### config.mk
export PLATFORM = asap7
export DESIGN_NAME = regfile_rdmux_pipe
export DESIGN_NICKNAME = d
export VERILOG_FILES = /design/src/rtl/regfile_rdmux_pipe.sv
export SDC_FILE = /design/constraint.sdc
export NUM_CORES = 2
export LEC_CHECK = 0
export BUFFER_PORTS_ARGS = -buffer_cell BUFx4_ASAP7_75t_R
export CAP_MARGIN = 15
export CORE_MARGIN = 1
export CORE_UTILIZATION = 60
export CORNER = WC
export CTS_CLUSTER_DIAMETER = 40
export DETAILED_ROUTE_END_ITERATION = 16
export GPL_TIMING_DRIVEN = 0
export HOLD_SLACK_MARGIN = 10.0
export PLACE_DENSITY = 0.82
export SLEW_MARGIN = 10
export SYNTH_ARGS = -nofsm -noshare
export SYNTH_HDL_FRONTEND = slang
export SYNTH_SLANG_ARGS = --single-unit
### constraint.sdc
# times in ps, capacitances in fF
create_clock -name clk -period 510 [get_ports clk]
set_input_delay 25.5 -clock clk [delete_from_list [all_inputs] [get_ports clk]]
set_output_delay 25.5 -clock clk [all_outputs]
set_load 0.5 [all_outputs]
### src/rtl/regfile_rdmux_pipe.sv
// Register file with one write port and NUM_RD independently enabled, registered read ports.
// Optional hardwired-zero entry 0 and same-cycle write-to-read forwarding.
module regfile_rdmux_pipe #(
  parameter int unsigned DATA_W   = 32,
  parameter int unsigned ADDR_W   = 5,
  parameter int unsigned NUM_RD   = 2,
  parameter int unsigned ZERO_REG = 1,
  parameter int unsigned BYPASS   = 1
) (
  input  logic                     clk,
  input  logic                     rst_n,
  input  logic                     wr_en,
  input  logic [ADDR_W-1:0]        wr_addr,
  input  logic [DATA_W-1:0]        wr_data,
  input  logic [NUM_RD-1:0]        rd_en,
  input  logic [NUM_RD*ADDR_W-1:0] rd_addr,
  output logic [NUM_RD*DATA_W-1:0] rd_data,
  output logic [NUM_RD-1:0]        rd_valid
);

  localparam int unsigned Depth = 2 ** ADDR_W;

  logic [DATA_W-1:0] mem_q [Depth];
  logic              wr_fire;

  // Writes to entry 0 are dropped when it is hardwired to zero.
  assign wr_fire = wr_en && !((ZERO_REG != 0) && (wr_addr == '0));

  always_ff @(posedge clk or negedge rst_n) begin
    if (!rst_n) begin
      for (int unsigned k = 0; k < Depth; k++) begin
        mem_q[k] <= '0;
      end
    end else if (wr_fire) begin
      mem_q[wr_addr] <= wr_data;
    end
  end

  for (genvar i = 0; i < NUM_RD; i++) begin : g_rd
    logic [ADDR_W-1:0] addr;
    logic [DATA_W-1:0] data_d;
    logic [DATA_W-1:0] data_q;
    logic              valid_q;

    assign addr = rd_addr[i*ADDR_W +: ADDR_W];

    always_comb begin
      data_d = mem_q[addr];
      if ((BYPASS != 0) && wr_fire && (wr_addr == addr)) begin
        data_d = wr_data;
      end
      if ((ZERO_REG != 0) && (addr == '0)) begin
        data_d = '0;
      end
    end

    // Data holds its last value while the port is idle; only valid drops.
    always_ff @(posedge clk or negedge rst_n) begin
      if (!rst_n) begin
        data_q  <= '0;
        valid_q <= 1'b0;
      end else begin
        valid_q <= rd_en[i];
        if (rd_en[i]) begin
          data_q <= data_d;
        end
      end
    end

    assign rd_data[i*DATA_W +: DATA_W] = data_q;
    assign rd_valid[i]                 = valid_q;
  end

endmodule

# Yosys cells after proc, flatten, opt, wreduce, memory -nomap -nowiden
# Cells that the tools add are included.
[op_classes]
n_lt_le_gt_ge = 4
eq_ne = 2
muxes = 13
n_bitwise = 3
reduce_logical = 8
[ops]
columns = ["cell", "count"]
rows = [
  ["bitwise mux 1024 bit", 1],
  ["binary-select mux 32 bit (select 5 bit)", 2],
  ["two-way mux 32 bit", 9],
  ["demux 32 bit (select 5 bit)", 1],
  ["greater-or-equal comparator 6 bit (second input constant)", 3],
  ["NOT 5 -> 6 bit", 3],
  ["zero test 5 bit", 3],
  ["equality test 5 bit", 2],
  ["less-than comparator 6 x 1 -> 1 bit (second input constant)", 1],
  ["logical AND 1 bit", 4],
  ["zero test 1 bit", 1],
]
[totals]
register_bits = 1090
output_inout_bits = 66
elab_cells = 66

# Longest topological paths before layout
[logic_depth]
ltp_word = 6
depth_mapped = 10

# Worst setup path after synthesis
# No wires, ideal clock.
[synth_path]
kind = "input to register"
startpoint = "input port wr_addr[1]"
endpoint = "register g_rd[0].data_q[24]"
setup_time_ps = 35.8
t_arrival_ps = 349.7
t_required_ps = 474.2
slack_ps = 124.5
cell_stages = 8
n_path_buf = 2
cell_sequence = "BUFx2 XNOR2x2 AND5x2 NAND2x2 AND2x4 BUFx6f AND3x1 AO221x1"
[synth_between]
elab_chain_cells = 6
word_cells_on_any_way = 7
classes_between = "eq/ne (1); mux (2); reduce/logical (4)"
[synth_rtl]
columns = ["item", "line", "rtl"]
rows = [
  ["from (decl)", "13", "input logic [ADDR_W-1:0] wr_addr,"],
  ["zero test 5 bit", "27", "assign wr_fire = wr_en && !((ZERO_REG != 0) && (wr_addr == '0));"],
  ["zero test 1 bit", "27", ""],
  ["logical AND 1 bit", "27", ""],
  ["logical AND 1 bit (*)", "49", "if ((BYPASS != 0) && wr_fire && (wr_addr == addr)) begin"],
  ["two-way mux 32 bit (*)", "49", ""],
  ["two-way mux 32 bit (*)", "52", "if ((ZERO_REG != 0) && (addr == '0)) begin"],
  ["to (signal assigned)", "65", "data_q <= data_d;"],
  ["to (decl)", "42", "logic [DATA_W-1:0] data_q;"],
]
# Every way passes the cells marked *; elsewhere a longest branch is shown, timed or not.
# A chain may end at the register's enable or synchronous reset.

# Worst setup path in the final report
[layout_path]
startpoint = "input port rd_addr[2]"
endpoint = "register g_rd[0].data_q[29]"
[layout_between]
elab_chain_cells = 6
word_cells_on_any_way = 9
classes_between = "eq/ne (1); mux (5); bitwise (1); reduce/logical (2)"
[layout_rtl]
columns = ["item", "line", "rtl"]
rows = [
  ["from (decl)", "16", "input logic [NUM_RD*ADDR_W-1:0] rd_addr,"],
  ["NOT 5 -> 6 bit (implied by the code)", "48", "data_d = mem_q[addr];"],
  ["binary-select mux 32 bit (select 5 bit)", "48", ""],
  ["two-way mux 32 bit (implied by the code) (2 in series)", "48", ""],
  ["two-way mux 32 bit", "49", ""],
  ["two-way mux 32 bit (*)", "52", ""],
]
# Every way passes the cells marked *; elsewhere a longest branch is shown, timed or not. The select of a mux whose other input is x is not followed.

==> metrics.md <==
| Metric | Value |
|---|---|
| Critical Path RT | 667 ps |
| Syn Inst Count | around 7200 |
| DRT antenna net count | 0 |
| Num Clock Sinks | approximately 1100 |
| Compound-gate portion of the synthesized area | 27.03% |
| Total Power | 0.006548 W |
| Arr. time, crit path | between 600 and 700 ps |
| Static leakage | about 9500 nW |
| Row count | 147 |
| XOR/XNOR Fraction of Synth Area | 0.1680% |
| Sequential share of the synthesized area | between 40 and 50% |
| First-pass GRT wire length | approximately 55000 microns |
| Reg2reg end | g_rd[0].data_q[27] |
| All-Layer GR Usage | between 20 and 30% |
| Finished Core Util | 67.31% |
| Reg2reg start | mem_q[411] |
| First-pass DRT Iterations | 8 |
| Simple-gate share of the synthesized area | between 20 and 25% |
| # DRC | 0 |
| Die ar. | ~1800 sq um |
| Synthesized flop and latch total | ~1100 |
| Initial core utilization | roughly three fifths |
| Vias in the first global route | 71507 |
| Fin nets | approximately 8600 |
| Die span in y | 41.89 microns |
| Crit. End Element | flop |
| Latest clock arrival within the worst-skew pair | between 150 and 200 ps |
| Headroom to the max-slew limit | between 20% and 30% |
| Failing checks | setup timing |
| Post-synth cell types | 43 |
| Final WL | about 43000 microns |
| Pin count of the biggest net entering global routing | 94 |
| Final GP Congestion | about 0.8 |
| Synthesized-area fraction occupied by adder cells | 0% |
| F_max | 1897 MHz |
| Max-cap violations | 0 |
| Min-delay worst type | in -> reg |
| Status | finished, violations left |
| Die X | ~42 microns |
| Root buf cell | BUFx8 |
| Syn. warnings | 1 |
| Slew Viols, Final | 0 |
| Starting DRT DRC Count | 3869 |
| Clock Tree Buf Depth | 3 |
| Clock buffer count from CTS | 60 |
| Hold Worst Slack | between 15 and 20 ps |
| WHS Path Cells | 5 |
| Worst Setup Start Kind | input pin |
| Skew final | roughly 20 ps |
| Worst Hold Path EP | g_rd[1].data_q[14] |
| Crit path kind | in -> reg |
| Synthesis-to-layout area growth | 11.53% |
| Hold violation total from the final report | 0 |
| Max FO, Critical Path | 10 |
| Worst reg-to-reg setup slack | just under 60 ps |
| H-Tree Depth | 2 |
| RSZ-0062 raised after global routing | false |
| Total congestion overflow | 0 |
| Setup WS post-layout | -17.08 ps |
| Vias/cell | about 9.9 |
| VDD IR max | about 4.2 mV |
| Pwr/cell area | a little over 6000 nW/um^2 |
| Worst-margin pin slew | approximately 240 ps |
| IO Port Bufs | 110 |
| Placed wire-length estimate | 31210 microns |
| Core area | between 1500 and 2000 sq um |
| Worst hold start | wr_data[14] |
| Synth Area per Inst | between 0.1 and 0.15 sq um |
| Reg2reg path depth | 7 |
| Drt wl/cell | about 4.7 microns |
| Final setup fails | 2 |
| Antenna diodes | 0 |
| Via count | 89158 |
| I/O pins | 118 |
| Tcrit/Tclk final | 103.3% |
| Tmin final | 527.1 ps |
| Largest family of logic cells by synthesized area | compound AO/OA/AOI/OAI gates |
| Worst-path clk slew | around 25 ps |
| CTS tree | done |
| Layout cell share with drive strength beyond 1 | between 20% and 30% |
| Mapped cell area | 954.6 sq um |
==> registers in the layout (all words and copies together) (netlist names) <==
name,cells
mem_q,992
g_rd.data_q,64
g_rd.valid_q,2
==> metal layers <==
| layer | GRT usage [%] | vias up | wire length, microns |
|---|---|---|---|
| M1 | - | 26129 | - |
| M6 | 3.536 | 121 | 1239 |
| M3 | 45.73 | 13800 | 16350 |
| M4 | 23.68 | 3549 | 11100 |
| M2 | 49.87 | 44653 | 8572 |
| M7 | 2.041 | - | 406 |
| M5 | 18.28 | 906 | 4950 |
==> cells in the mapped netlist, drive strengths merged <==
master	instances	share of area [%]
NOR2	1100	10
AOI211	31	0.57
AO222	6	0.11
OR4	68	0.73
AND4	10	0.11
OR3	112	1.0
AND2	246	2.3
OA31	9	0.21
BUF	705	6.1
AOI221	6	0.13
AO33	14	0.21
OAI22	16	0.24
OA22	24	0.37
AO21	1348	12
OA21	121	1.3
AOI22	60	0.92
DFFASRHQN	1058	42
OA221	2	0.049
TIEHI	1	0.0046
AO32	41	0.50
AO221	99	1.5
AND5	2	0.061
AO22	27	0.40
AOI21	3	0.037
OR5	25	0.31
OA33	8	0.12
AND3	85	0.78
NAND2	678	6.2
OA211	637	7.8
OAI21	19	0.23
INV	577	2.6
XNOR2	10	0.17
OR2	41	0.38
==> critical path: stages <==
cell     delay (ps)
BUFx4            46
INVx1            98
AND2x4           71
BUFx2            99
BUFx3           115
AOI22x1          40
AND3x1           48
AO221x1          60
AO21x1           37
BUFx2            29
==> cells in the final DEF (no fill, tap or decap), types with 19 or more instances in the layout <==
cell type    netlist  layout
TIEHIx1            1    1058
BUFx6f            28      30
BUFx16f            0      56
OR5x1             25      25
BUFx2            510     658
OA211x2          637     637
NOR2x1          1089    1089
AO221x1           99      99
OAI21x1           19      19
OR2x2             41      41
BUFx3            132     132
OR4x1             68      68
OA22x2            24      24
AOI211x1          31      31
AOI22x1           60      60
INVx1            574     574
DFFASRHQNx1     1058    1058
AO21x1          1348    1348
NAND2x1          676     676
AO32x1            41      41
OA21x2           121     121
OR3x1            112     112
AND3x1            85      85
BUFx4              0     109
AND2x2           244     244
BUFx4f            25      25
==> worst max path at each step <==
stage | start | endpoint | slack, ps | depth (start not counted)
after floorplan | wr_addr[1] | g_rd[0].data_q[24] | 125 | 8
after global placement | rst_n | mem_q[103] | -1425 | 1
after detailed placement | rd_addr[2] | g_rd[0].data_q[23] | -102 | 9
after CTS | rd_addr[2] | g_rd[0].data_q[29] | 52 | 10
after global routing | rst_n | mem_q[230] | 25 | 12
final | rd_addr[2] | g_rd[0].data_q[29] | -17 | 10
==> cell families (layout without fill, tap and decap cells) <==
kind of cell / count (synthesis) / after routing
compound gates: 2471 / 2471
xor+xnor: 10 / 10
buf+inv: 1282 / 1656
flops: 1058 / 1058
other cells: 1 / 1058
simple gates: 2367 / 2367
==> repair_timing <==
action,in CTS,in global routing
endpoints found under the hold margin,1442,2
hold buffers,140,2
setup buffers,0,0
==> report_power, final <==
part | leakage (nW) | switching [W] | internal, W
clock | 518 | 0.000729 | 0.000750
combinational | 6260 | 0.00104 | 0.00111
sequential | 2720 | 0.000527 | 0.00238
==> metrics by stage <==
| step | setup slack (ps) | cell area (sq um) | instances | setup TNS [ps] |
|---|---|---|---|---|
| global route | 25.37 | 1065 | 8988 | 0 |
| finish | -17.08 | 1065 | 8988 | -20.16 |
| global placement | -1425 | 1023 | 8724 | -1358050 |
| floorplan | 124.5 | 1001 | 8246 | 0 |
| CTS | 51.59 | 1065 | 8986 | 0 |
| detailed placement | -102.2 | 1029 | 8738 | -2424 |
==> layout make-up <==
cell class                 instances  area, sq um
tie                             1058        46.28
multi-input combinational       4848        469.9
inverter                         577        25.30
timing repair buffer             266        27.98
clock inverter                    23        2.624
buffer                           705        58.35
tap                              368        10.73
clock buffer                      85        22.48
sequential                      1058        401.1
fill                            8114        517.1
Note: power is estimated with default switching activity, not from simulation.
